--- src/rtl/cache_tgen_pkg.sv ---
// Shared types and constants for the cache traffic generator and its divider.
package cache_tgen_pkg;

    typedef enum logic [1:0] {
        IDLE,
        ISSUE,
        DIVIDE,
        DONE
    } state_e;

    localparam logic [1:0] MODE_SEQ    = 2'd0;
    localparam logic [1:0] MODE_STRIDE = 2'd1;
    localparam logic [1:0] MODE_RAND   = 2'd2;

    localparam int PERCENT = 100;
    localparam int RATE_W  = 7;

endpackage

--- src/rtl/seq_divider.sv ---
// Restoring unsigned divider, one quotient bit per cycle, DVD_W cycles from start.
// done_o pulses for one cycle when quotient_o is valid; quotient_o keeps the low QUO_W bits.
module seq_divider #(
    parameter int DVD_W = 21,
    parameter int DSR_W = 14,
    parameter int QUO_W = DVD_W
) (
    input  logic             clk,
    input  logic             rst,
    input  logic             start_i,
    input  logic [DVD_W-1:0] dividend_i,
    input  logic [DSR_W-1:0] divisor_i,
    output logic             busy_o,
    output logic             done_o,
    output logic [QUO_W-1:0] quotient_o
);

    localparam int CNT_BITS = $clog2(DVD_W + 1);

    logic [DSR_W-1:0]    rem_q, rem_d, rem_src;
    logic [DVD_W-1:0]    dvd_q, dvd_d, dvd_src;
    logic [DSR_W-1:0]    dsr_q, dsr_src;
    logic [QUO_W-1:0]    quo_q, quo_d, quo_src;
    logic [CNT_BITS-1:0] cnt_q;
    logic                busy_q, done_q;
    logic [DSR_W:0]      trial;
    logic                fits;

    // The load cycle performs the first iteration on the fresh operands.
    always_comb begin
        rem_src = start_i ? '0 : rem_q;
        dvd_src = start_i ? dividend_i : dvd_q;
        dsr_src = start_i ? divisor_i : dsr_q;
        quo_src = start_i ? '0 : quo_q;
        trial   = {rem_src, dvd_src[DVD_W-1]};
        fits    = trial >= {1'b0, dsr_src};
        rem_d   = fits ? DSR_W'(trial - {1'b0, dsr_src}) : DSR_W'(trial);
        quo_d   = QUO_W'({quo_src, fits});
        dvd_d   = DVD_W'({dvd_src, 1'b0});
    end

    // NOTE: every register, datapath included, takes the async reset so an aborted run leaves no stale quotient.
    always_ff @(posedge clk or posedge rst) begin
        if (rst) begin
            rem_q  <= '0;
            dvd_q  <= '0;
            dsr_q  <= '0;
            quo_q  <= '0;
            cnt_q  <= '0;
            busy_q <= 1'b0;
            done_q <= 1'b0;
        end else if (start_i) begin
            rem_q  <= rem_d;
            dvd_q  <= dvd_d;
            dsr_q  <= divisor_i;
            quo_q  <= quo_d;
            cnt_q  <= CNT_BITS'(DVD_W - 1);
            busy_q <= 1'b1;
            done_q <= 1'b0;
        end else if (busy_q) begin
            rem_q <= rem_d;
            dvd_q <= dvd_d;
            quo_q <= quo_d;
            cnt_q <= cnt_q - 1'b1;
            if (cnt_q == CNT_BITS'(1)) begin
                busy_q <= 1'b0;
                done_q <= 1'b1;
            end
        end else begin
            done_q <= 1'b0;
        end
    end

    assign busy_o     = busy_q;
    assign done_o     = done_q;
    assign quotient_o = quo_q;

endmodule

--- src/rtl/cache_traffic_gen.sv ---
// Access-pattern generator for cache hit-rate runs: sequential, strided or LFSR traffic,
// then a hit-rate percentage. Define CACHE_TGEN_WRITE_MIX_EN to make every WRITE_EVERY-th access a write.
module cache_traffic_gen
    import cache_tgen_pkg::*;
#(
    parameter int               ADDR_W      = 15,
    parameter int               CNT_W       = 14,
    parameter logic [ADDR_W-1:0] LFSR_TAPS  = 15'h6000,
    parameter int               WRITE_EVERY = 4
) (
    input  logic              clk,
    input  logic              rst,
    input  logic              start,
    input  logic [1:0]        mode,
    input  logic [ADDR_W-1:0] base_addr,
    input  logic [ADDR_W-1:0] stride,
    input  logic [CNT_W-1:0]  num_accesses,
    input  logic              cache_ready,
    input  logic              cache_hit,
    output logic              cache_read,
    output logic              cache_write,
    output logic [ADDR_W-1:0] address,
    output logic              busy,
    output logic              done,
    output logic [CNT_W-1:0]  attempts,
    output logic [CNT_W-1:0]  hits,
    output logic [6:0]        hit_rate
);

    localparam int DVD_W = CNT_W + 7;

    state_e              state_q;
    logic [1:0]          mode_q;
    logic [ADDR_W-1:0]   stride_q, addr_q, addr_d;
    logic [CNT_W-1:0]    num_q, attempts_q, hits_q, hits_inc;
    logic [RATE_W-1:0]   hit_rate_q;
    logic                read_q, busy_q, done_q;
    logic                last_access, div_start, div_busy, div_done;
    logic [RATE_W-1:0]   div_quo;

`ifdef CACHE_TGEN_WRITE_MIX_EN
    localparam int               PH_W    = $clog2(WRITE_EVERY);
    localparam logic [PH_W-1:0]  PH_LAST = PH_W'(WRITE_EVERY - 1);
    logic [PH_W-1:0] phase_q, phase_d;
    logic            write_q;
    assign phase_d     = (phase_q == PH_LAST) ? '0 : phase_q + 1'b1;
    assign cache_write = write_q;
`else
    assign cache_write = 1'b0;
`endif

    always_comb begin
        case (mode_q)
            MODE_STRIDE: addr_d = addr_q + stride_q;
            MODE_RAND:   addr_d = (addr_q >> 1) ^ (addr_q[0] ? LFSR_TAPS : '0);
            default:     addr_d = addr_q + 1'b1;
        endcase
    end

    assign hits_inc    = hits_q + CNT_W'(cache_hit);
    assign last_access = (attempts_q + 1'b1) == num_q;
    // Divider loads next-cycle counter values on the completing edge so DIVIDE lasts exactly DVD_W cycles.
    assign div_start   = (state_q == ISSUE) && cache_ready && last_access && !div_busy;

    seq_divider #(
        .DVD_W (DVD_W),
        .DSR_W (CNT_W),
        .QUO_W (RATE_W)
    ) u_div (
        .clk        (clk),
        .rst        (rst),
        .start_i    (div_start),
        .dividend_i (DVD_W'(hits_inc) * DVD_W'(PERCENT)),
        .divisor_i  (attempts_q + 1'b1),
        .busy_o     (div_busy),
        .done_o     (div_done),
        .quotient_o (div_quo)
    );

    always_ff @(posedge clk or posedge rst) begin
        if (rst) begin
            state_q    <= IDLE;
            mode_q     <= MODE_SEQ;
            stride_q   <= '0;
            num_q      <= '0;
            addr_q     <= '0;
            attempts_q <= '0;
            hits_q     <= '0;
            hit_rate_q <= '0;
            read_q     <= 1'b0;
            busy_q     <= 1'b0;
            done_q     <= 1'b0;
`ifdef CACHE_TGEN_WRITE_MIX_EN
            phase_q    <= '0;
            write_q    <= 1'b0;
`endif
        end else begin
            unique case (state_q)
                IDLE, DONE: begin
                    if (start) begin
                        mode_q     <= mode;
                        stride_q   <= stride;
                        num_q      <= num_accesses;
                        // In random mode the address register is the LFSR itself.
                        if (mode == MODE_RAND)
                            addr_q <= (base_addr == '0) ? ADDR_W'(1) : base_addr;
                        else
                            addr_q <= base_addr;
                        attempts_q <= '0;
                        hits_q     <= '0;
                        hit_rate_q <= '0;
                        busy_q     <= 1'b1;
                        done_q     <= 1'b0;
                        read_q     <= (num_accesses != '0);
`ifdef CACHE_TGEN_WRITE_MIX_EN
                        phase_q    <= '0;
                        write_q    <= 1'b0;
`endif
                        state_q    <= (num_accesses != '0) ? ISSUE : DIVIDE;
                    end
                end
                ISSUE: begin
                    if (cache_ready) begin
                        attempts_q <= attempts_q + 1'b1;
                        hits_q     <= hits_inc;
                        addr_q     <= addr_d;
                        if (last_access) begin
                            read_q  <= 1'b0;
`ifdef CACHE_TGEN_WRITE_MIX_EN
                            write_q <= 1'b0;
`endif
                            state_q <= DIVIDE;
                        end else begin
`ifdef CACHE_TGEN_WRITE_MIX_EN
                            phase_q <= phase_d;
                            read_q  <= (phase_d != PH_LAST);
                            write_q <= (phase_d == PH_LAST);
`endif
                        end
                    end
                end
                DIVIDE: begin
                    if (attempts_q == '0 || div_done) begin
                        hit_rate_q <= (attempts_q == '0) ? '0 : div_quo;
                        busy_q     <= 1'b0;
                        done_q     <= 1'b1;
                        state_q    <= DONE;
                    end
                end
            endcase
        end
    end

    assign cache_read = read_q;
    assign address    = addr_q;
    assign busy       = busy_q;
    assign done       = done_q;
    assign attempts   = attempts_q;
    assign hits       = hits_q;
    assign hit_rate   = hit_rate_q;

endmodule

--- config.mk ---
export PLATFORM = asap7
export DESIGN_NAME = cache_traffic_gen
export DESIGN_NICKNAME = d
export VERILOG_FILES = /design/src/rtl/cache_tgen_pkg.sv /design/src/rtl/seq_divider.sv /design/src/rtl/cache_traffic_gen.sv
export SDC_FILE = /design/constraint.sdc
export NUM_CORES = 1
export LEC_CHECK = 0
export ABC_AREA = 1
export BUFFER_PORTS_ARGS = -buffer_cell BUFx4_ASAP7_75t_R
export CAP_MARGIN = 30
export CELL_PAD_IN_SITES_DETAIL_PLACEMENT = 0
export CELL_PAD_IN_SITES_GLOBAL_PLACEMENT = 1
export CORE_MARGIN = 1
export CORE_UTILIZATION = 49
export CORNER = WC
export DETAILED_ROUTE_END_ITERATION = 8
export PLACE_DENSITY = 0.89
export REMOVE_ABC_BUFFERS = 1
export SKIP_LAST_GASP = 1
export SYNTH_ARGS = -nofsm -noshare
export SYNTH_HDL_FRONTEND = slang
export SYNTH_SLANG_ARGS = --single-unit
--- constraint.sdc ---
# times in ps, capacitances in fF
create_clock -name clk -period 1220 [get_ports clk]
set_clock_uncertainty 10 [all_clocks]
set_input_delay 183 -clock clk [delete_from_list [all_inputs] [get_ports clk]]
set_output_delay 183 -clock clk [all_outputs]
set_load 1 [all_outputs]
== Word-level counts from Yosys, hierarchy flattened ==
Index checks and enable logic that the tools add are counted.

* Bits of input ports: 51
* Flip-flop bits (word level): 149
* Output and inout bits: 54
* Word-level logic and storage cells: 109

* Multipliers: 1
* Equality and inequality tests: 13
* Reductions and logical operators: 18
* $lt $le $gt $ge: 1
* $add $sub $neg: 6
* Bitwise gates (word level): 1
* Muxes and demuxes: 51

{| class="wikitable"
|+ Operators with widths
! cell !! count
|-
| 14-bit 2-to-1 mux || 8
|-
| 15-bit 2-to-1 mux || 5
|-
| 21-bit 2-to-1 mux || 3
|-
| 15-bit one-hot mux with 2 select lines || 2
|-
| 14-bit one-hot mux with 2 select lines || 2
|-
| 7-bit 2-to-1 mux || 5
|-
| 14-bit by 5-bit multiplier with 19-bit output, second input constant || 1
|-
| 15-bit by 1-bit adder with 15-bit output, second input constant || 1
|-
| 15-bit adder || 1
|-
| 15-bit by 14-bit greater-or-equal comparator with 1-bit output || 1
|-
| 15-bit logical NOT || 1
|-
| 14-bit by 15-bit XOR with 15-bit output || 1
|-
| 14-bit by 1-bit adder with 14-bit output || 1
|-
| 14-bit by 1-bit adder with 14-bit output, second input constant || 1
|-
| 14-bit equality test || 1
|-
| 14-bit logical NOT || 1
|-
| 7-bit one-hot mux with 2 select lines || 1
|-
| 14-bit nonzero test || 1
|-
| 14-bit subtractor || 1
|-
| 1-bit 2-to-1 mux || 13
|-
| 2-bit 2-to-1 mux || 5
|-
| 5-bit 2-to-1 mux || 2
|-
| 2-bit equality test, second input constant || 4
|-
| 2-bit != test, second input constant || 4
|-
| other kinds (16) || 25
|}

== Longest topological paths before layout ==
Gate-level depths: netlist of the first run.

* Word-level depth: 9
* Gate-level depth with buffers: 29
* Gate-level depth less buffers: 28

== Hierarchy ==
A second synthesis of the first run with hierarchy kept.

* Cell total of the unflattened synthesis: 1488
* Area, all modules: 184.627 µm²

{| class="wikitable"
|+ By module, submodules not included
! module !! area an instance (µm²) !! cells an instance !! instances !! sequential area each (µm²)
|-
| cache_traffic_gen || 118.477 || 978 || 1 || 32.601
|-
| seq_divider || 66.149 || 510 || 1 || 23.503
|}

== Least setup slack after synthesis of the first run ==
OpenSTA, ideal clock, no wires.

* Path type: input-to-reg
* Start point: input cache_hit
* End point: register u_div.rem_q[8]
* Required time: 1172.5 ps
* Data arrival time: 1135.2 ps
* Setup slack: 37.3 ps
* Path buffers: 1
* Setup time: 37.5 ps
* Stages: 28
* Cells stage by stage: INVx1 NOR2x1 AO21x1 AND2x2 XOR2x2 AO21x1 NAND2x1 FAx1 FAx1 INVx1 FAx1 OA21x2 OAI21x1 MAJx2 INVx1 AOI21x1 OAI21x1 AOI21x1 NAND2x1 NAND3x1 AOI21x1 OAI21x1 AOI21x1 OAI21x1 AOI21x1 BUFx6f AOI21x1 OAI21x1

* Cells in the longest elaborated chain, start to end: 7
* Elaborated cells between the ends (all ways): 8
* Classes of those cells: 2 x add/sub; 1 x mul; 1 x order compare; 4 x mux

{| class="wikitable"
|+ RTL lines
! item !! RTL line !! source
|-
| start: declaration || cache_traffic_gen.sv:19 || <nowiki>input logic cache_hit,</nowiki>
|-
| 14-bit by 1-bit adder with 14-bit output (*) || cache_traffic_gen.sv:60 || <nowiki>assign hits_inc = hits_q + CNT_W'(cache_hit);</nowiki>
|-
| 14-bit by 5-bit multiplier with 19-bit output (*) || cache_traffic_gen.sv:73 || <nowiki>.dividend_i (DVD_W'(hits_inc) * DVD_W'(PERCENT)),</nowiki>
|-
| 21-bit 2-to-1 mux (*) || seq_divider.sv:32 || <nowiki>dvd_src = start_i ? dividend_i : dvd_q;</nowiki>
|-
| 14-bit subtractor / 15-bit by 14-bit greater-or-equal comparator with 1-bit output (equally long branches) || seq_divider.sv:37, seq_divider.sv:36 ||
|-
| 14-bit 2-to-1 mux (*) || seq_divider.sv:37 || <nowiki>rem_d = fits ? DSR_W'(trial - {1'b0, dsr_src}) : DSR_W'(trial);</nowiki>
|-
| 14-bit 2-to-1 mux || seq_divider.sv:60 || <nowiki>end else if (busy_q) begin</nowiki>
|-
| 14-bit 2-to-1 mux (*) || seq_divider.sv:52 || <nowiki>end else if (start_i) begin</nowiki>
|-
| end signal: assignment || seq_divider.sv:53 || <nowiki>rem_q <= rem_d;</nowiki>
|-
| end signal: assignment || seq_divider.sv:61 || <nowiki>rem_q <= rem_d;</nowiki>
|-
| end: declaration || seq_divider.sv:20 || <nowiki>logic [DSR_W-1:0] rem_q, rem_d, rem_src;</nowiki>
|}

Mark *: on every way between the ends. The rest lies on a longest branch, timed or not. The select of a mux whose other input is x is not followed.
A chain may end at the register's enable or synchronous reset.

== Final worst setup path of the first run ==
* Start point: register hits_q[1] (netlist: hits[1])
* End point: register u_div.rem_q[0]

* Cells in the longest elaborated chain, start to end: 7
* Elaborated cells between the ends (all ways): 8
* Classes of those cells: 2 x add/sub; 1 x mul; 1 x order compare; 4 x mux

{| class="wikitable"
|+ RTL lines
! item !! RTL line !! source
|-
| start: declaration || cache_traffic_gen.sv:35 || <nowiki>logic [CNT_W-1:0] num_q, attempts_q, hits_q, hits_inc;</nowiki>
|-
| start signal: assignment || cache_traffic_gen.sv:125 || <nowiki>hits_q <= hits_inc;</nowiki>
|-
| 14-bit by 1-bit adder with 14-bit output (*) || cache_traffic_gen.sv:60 ||
|-
| 14-bit by 5-bit multiplier with 19-bit output (*) || cache_traffic_gen.sv:73 ||
|-
| 21-bit 2-to-1 mux (*) || seq_divider.sv:32 ||
|-
| 14-bit subtractor / 15-bit by 14-bit greater-or-equal comparator with 1-bit output (equally long branches) || seq_divider.sv:37, seq_divider.sv:36 ||
|-
| 14-bit 2-to-1 mux (*) || seq_divider.sv:37 ||
|-
| 14-bit 2-to-1 mux || seq_divider.sv:60 ||
|-
| 14-bit 2-to-1 mux (*) || seq_divider.sv:52 ||
|}

Marked as above.

==> results of run 1 <==
==> cells in the mapped netlist, drive strengths merged, types with 5 or more instances <==
| master | count |
|---|---|
| AO22 | 20 |
| AND2 | 42 |
| AOI21 | 62 |
| DFFASRHQN | 146 |
| INV | 229 |
| AO21 | 98 |
| AO32 | 13 |
| AND5 | 5 |
| NAND3 | 33 |
| OR2 | 6 |
| BUF | 62 |
| AOI22 | 15 |
| NOR2 | 140 |
| OAI22 | 7 |
| AND3 | 61 |
| AND4 | 5 |
| NOR3 | 7 |
| OR3 | 36 |
| OA21 | 38 |
| XOR2 | 50 |
| AO221 | 12 |
| FA | 16 |
| XNOR2 | 11 |
| OAI21 | 72 |
| NAND2 | 93 |
==> metal layers <==
layer	vias up	wire [um]	global-route usage, %
M5	0	76	1.85
M7	-	0	0
M6	0	0	0
M3	679	1730	21.1
M1	4524	-	-
M2	6659	1260	23.8
M4	82	349	2.72
==> sequential cells by signal, summed over array words and instances, names as in the netlist <==
| name | cells |
|---|---|
| address | 15 |
| state_q | 2 |
| u_div.quotient_o | 7 |
| stride_q | 15 |
| cache_read | 1 |
| u_div.dsr_q | 14 |
| busy | 1 |
| hits | 14 |
| num_q | 14 |
| u_div.rem_q | 14 |
| done | 1 |
| u_div.busy_o | 1 |
| hit_rate | 7 |
| u_div.cnt_q | 5 |
| mode_q | 2 |
| u_div.dvd_q | 18 |
| attempts | 14 |
| u_div.done_o | 1 |
==> per-stage QoR <==
step | utilization (%) | total power, mW
floorplan | - | 0.342
global placement | 55.4 | 0.390
detailed placement | 55.4 | 0.392
CTS | 56.8 | 0.491
global route | 56.8 | 0.510
finish | 56.8 | 0.491
==> repair_timing <==
item | CTS | global route
hold buffers | 0 | 0
setup buffers | 0 | 2
setup endpoints to repair | 0 | 4
==> cell families (layout without fill, tap and decap cells) <==
logic type	Yosys count	count (layout)	synth area share [%]
buffers and inverters	291	394	9.14
and+or+nand+nor	432	432	25.9
xor gates and xnor gates	61	61	5.92
adders and majority gates	19	19	2.21
DFF	146	146	33.4
AOI/OAI and AO/OA	347	347	23.4
other	2	147	0.0527
==> worst max-delay path by stage <==
stage | cells past startpoint | start | end
3_3_place_gp | 29 | cache_hit | u_div.rem_q[0]
6_report | 28 | hits[1] | u_div.rem_q[0]
3_5_place_dp | 29 | cache_hit | u_div.rem_q[0]
5_1_grt | 27 | hits[3] | u_div.rem_q[12]
4_1_cts | 28 | hits[1] | u_div.rem_q[0]
2_1_floorplan | 27 | cache_hit | u_div.rem_q[0]
==> cells in the final DEF (no fill, tap or decap), types with 49 or more instances in the layout <==
cell type and count:
INVx1 214, DFFASRHQNx1 146, TIEHIx1 146, NOR2x1 125, BUFx4 104, AO21x1 98
NAND2x1 81, OAI21x1 72, AOI21x1 62, AND3x1 60, XOR2x2 49
==> layout make-up <==
class	count	area, sq um	share of cell area, %
well taps	134	3.91	2.07
flip-flops and latches	146	55.3	29.3
repair buffers	133	12.8	6.79
tie cells	147	6.43	3.41
inverters	229	10.3	5.45
multi-input cells	859	95.3	50.5
clock buffers	21	3.66	1.94
clock inverters	11	1.01	0.533
==> worst max-delay path: cells and delay by family (launching register included) <==
kind,cells,cell delay [ps]
compound gates,13,396
flops,1,111
fa+ha+maj,4,245
xor+xnor,1,42
buf+inv,4,150
simple gates,6,163
==> power breakdown <==
part | leakage (nW) | switching (mW) | internal [mW]
Clock | 89.9 | 0.0474 | 0.0516
Combinational | 1760 | 0.132 | 0.113
Sequential | 323 | 0.0206 | 0.124
Total | 2180 | 0.200 | 0.289
==> impl_metrics.ini, run 1 <==
[layout]
final_nets = 1600
drive_above_1_share_pct = 23.5
final_area_sq_um = 189
diodes = 0
area_growth_pct = 13.8
fill_cells = 1787
finalNonFillerCells = 1680

[placement]
dp_hpwl_um = 2620
numPortBuffers = 103
place_area_sq_um = 184
gp_congestion = 0.571
dpl_worst_slack_ps = -37.4
placed_cells = 1646

[detailed_routing]
drcViolationCount = 0
drtPass1Iterations = 4
via_per_inst = 7.11
num_vias = 11900
drt_first_iter_violations = 276
ant_nets = 0
wirelength_um = 3410
post_drt_wl_per_cell_um = 2.03

[timing]
rsz0062_at_grt = no
hold_violations = 0
max_freq_mhz = 864
worst_pin_slew_ps = 271
min_period_over_period_pct = 94.9
fin_crit_ps = 1158
slew-limit-headroom_pct = 15.4
setup_slack_ps = 62.3
tns_ps = 0
fin_hold_ws_ps = 71.3
setup_viol = 0
slew_violations = 0

[pwr]
power_leakage_nw = 2180
worst_ir_drop_vdd_mv = 1.09
power.density_nw_per_um2 = 2600

[die]
dieHeight_um = 20.4
placementRows = 67
coreArea_sq_um = 332
pin_count = 105
die-area_sq_um = 416
die_x_um = 20.4
start_util_pct = 49.9

[clocking]
clock_latency_ps = 129
h-tree-depth = 4
cts_buffers = 17
clk_path_buf_depth = 2
ctsResizeCount = 0
cts_root_buf = BUFx4
clk_pin_slew_ps = 27
cts_tree = done
clock-sinks = 146

[worst_hold_path]
hold_class = reg -> reg
hold_start = hit_rate[6]
worstHoldEndpoint = hit_rate[6]
hold_depth = 1

[setup_path]
max_stage_delay_ps = 111
slowest_stage = DFFASRHQNx1
required_ps = 1303
r2r-start = hits[1]
ff2ff_setup_slack_ps = 62
cp-start-kind = flop
rr_worst_depth = 28
endpoint_kind = flop
timing.rr.end = u_div.rem_q[0]
path_max_fanout = 6
cp.arrival_ps = 1241
worstSetupPathType = reg -> reg

[synth]
synth_top_area_cell = DFFASRHQNx1
async_flop_share_pct = 100
netlist_top_cells_area = DFFASRHQNx1 33%, NOR2x1 6.6%, INVx1 5.7%
ys_types = 46
yosysSeqAreaShare_pct = 33.4
yosysWarnings = 1
synthCells = 1298
synth_area_per_cell_sq_um = 0.128
synth_top_area_share_pct = 33.4
ys_ff_latch = 146
synth_top_flop_cell = DFFASRHQNx1
synth_area_sq_um = 166

[global_route]
grt_pass1_vias = 11100
track_usage_pct = 10.2
grt_overflow = 0
grt_pass1_wl_um = 5430
grt_max_degree = 80

[run]
cap_viol_max_count = 0

[run_status]
outcome = complete, no violations
(Power assumes the default switching activity.)
==> inputs of run 2 (changes only) <==
Settings changed: MAX_ROUTING_LAYER from default to M5.
==> run 2 against run 1 <==
Clock-buffer cell count shrank 3; combinational power is essentially flat; worst hold slack gained 0.70 ps; cell count is essentially flat; via count shrank 1.1%; sequential power is essentially flat.
==> impl_metrics.ini, run 2 (same netlist as run 1, synthesis figures left out) <==
[timing]
max_freq_mhz = 868
rsz0062_at_grt = no
hold_violations = 0
worst_pin_slew_ps = 264
fin_hold_ws_ps = 72.0
slew_violations = 0
slew-limit-headroom_pct = 17.6
fin_crit_ps = 1152
min_period_over_period_pct = 94.4
setup_viol = 0
setup_slack_ps = 68.3

[pwr]
p_total_mw = 0.494
worst_ir_drop_vdd_mv = 1.35
internal-power_mw = 0.290
power_leakage_nw = 2180
sw_frac_of_total_pct = 40.9
power_switching_mw = 0.202
power.density_nw_per_um2 = 2620
pwr-share-clk_pct = 20.8
combPwrFrac_pct = 49.8
p_seq_share_pct = 29.4

[die]
die_x_um = 20.4
dieHeight_um = 20.4
placementRows = 67
die-area_sq_um = 416
start_util_pct = 49.9
pin_count = 105
coreArea_sq_um = 332

[clocking]
clk_pin_slew_ps = 26
cts_hold_buf = 0
cts_root_buf = BUFx4
cts_buffers = 17
h-tree-depth = 4
cts_tree = done
clk_path_buf_depth = 2
clock-sinks = 146
clock_latency_ps = 128

[placement]
dpl_worst_slack_ps = -30.5
placed_cells = 1646
numPortBuffers = 103
gp_congestion = 0.637
dp_hpwl_um = 2630

[global_route]
grt_max_degree = 68
grt_pass1_wl_um = 5430
track_usage_pct = 13.2
grt_pass1_vias = 11000
grt_overflow = 0

[layout]
drive_above_1_share_pct = 23.5
diodes = 0
final_core_util_pct = 56.9
fill_cells = 1779
area_growth_pct = 14.0
finalNonFillerCells = 1679
largest_reg_flops = 18
top_register = u_div.dvd_q
final_nets = 1600
final_common_cell = INVx1
layout_common_cells = 214 x INVx1, 146 x DFFASRHQNx1, 146 x TIEHIx1, 125 x NOR2x1, 104 x BUFx4

[setup_path]
worstSetupPathType = reg -> reg
required_ps = 1305
cp.arrival_ps = 1236
path_max_fanout = 6
ff2ff_setup_slack_ps = 68
max_stage_delay_ps = 111
slowest_stage = DFFASRHQNx1
cp-start-kind = flop
endpoint_kind = flop

[detailed_routing]
num_vias = 11800
post_drt_wl_per_cell_um = 2.02
drtPass1Iterations = 4
route.m3.wl_um = 1710
drt-m2-wl_um = 1330
ant_nets = 0
via_per_inst = 7.03
drt_first_iter_violations = 210
wirelength_um = 3400
m4_length_um = 281
drcViolationCount = 0

[run]
cap_viol_max_count = 0

[run_status]
outcome = complete, no violations

[worst_hold_path]
hold_class = reg -> reg
[run 2: cell types whose count changed in the layout (fill, tap and decap cells not counted), sizes merged]
cell | previous run | this run
BUF | 154 | 151
CKINVDC | 0 | 1
INV | 240 | 241
[run 2: critical path, delay by kind of cell, from the launching register on]
family / cells / cell delay, ps
xor gates and xnor gates: 1 / 42
DFF: 1 / 111
and+or+nand+nor: 6 / 163
adders and majority gates: 4 / 244
buffers and inverters: 4 / 150
AOI/OAI and AO/OA: 13 / 394
[run 2: final timing paths]
| path | cells past startpoint | end | from |
|---|---|---|---|
| max in group asynchronous | 3 | num_q[7] | rst |
| min | 1 | hit_rate[4] | hit_rate[4] |
| max reg2reg | 28 | u_div.rem_q[0] | hits[1] |
| max | 28 | u_div.rem_q[0] | hits[1] |
| min reg2reg | 1 | hit_rate[4] | hit_rate[4] |
| min in group asynchronous | 2 | hits[9] | rst |
[run 2: layout make-up]
cell class	instances	area, sq um	share of cell area [%]
timing repair buffer	133	12.8	6.77
clock buffer	18	3.57	1.89
inverter	229	10.3	5.44
tie	147	6.43	3.40
tap	134	3.91	2.07
sequential	146	55.3	29.3
multi-input combinational	859	95.3	50.4
clock inverter	13	1.47	0.779
[run 2: power groups by stage]
stage	clock network (mW)	registers, mW	logic (mW)
3_3_place_gp	0	0.147	0.243
2_1_floorplan	0	0.145	0.197
3_5_place_dp	0	0.148	0.245
5_1_grt	0.108	0.147	0.258
6_report	0.103	0.146	0.246
4_1_cts	0.104	0.146	0.245
[run 2: routing by layer]
metal	track usage [%]	vias up	share of wire, %
M6	-	0	0
M4	2.17	82	8.3
M1	-	4522	-
M3	20.9	600	50
M5	1.73	0	2.4
M2	24.5	6603	39
M7	-	-	0
[run 2: what timing repair did]
item	in CTS	in global routing
endpoints found under the setup margin	0	3
gates resized for setup	0	0
setup buffers	0	2
[run 2: per-stage QoR]
step | setup TNS (ps) | area (sq um)
6_report | 0 | 189
3_3_place_gp | -170 | 184
3_5_place_dp | -361 | 184
4_1_cts | 0 | 189
5_1_grt | 0 | 189
2_1_floorplan | -17.6 | 167
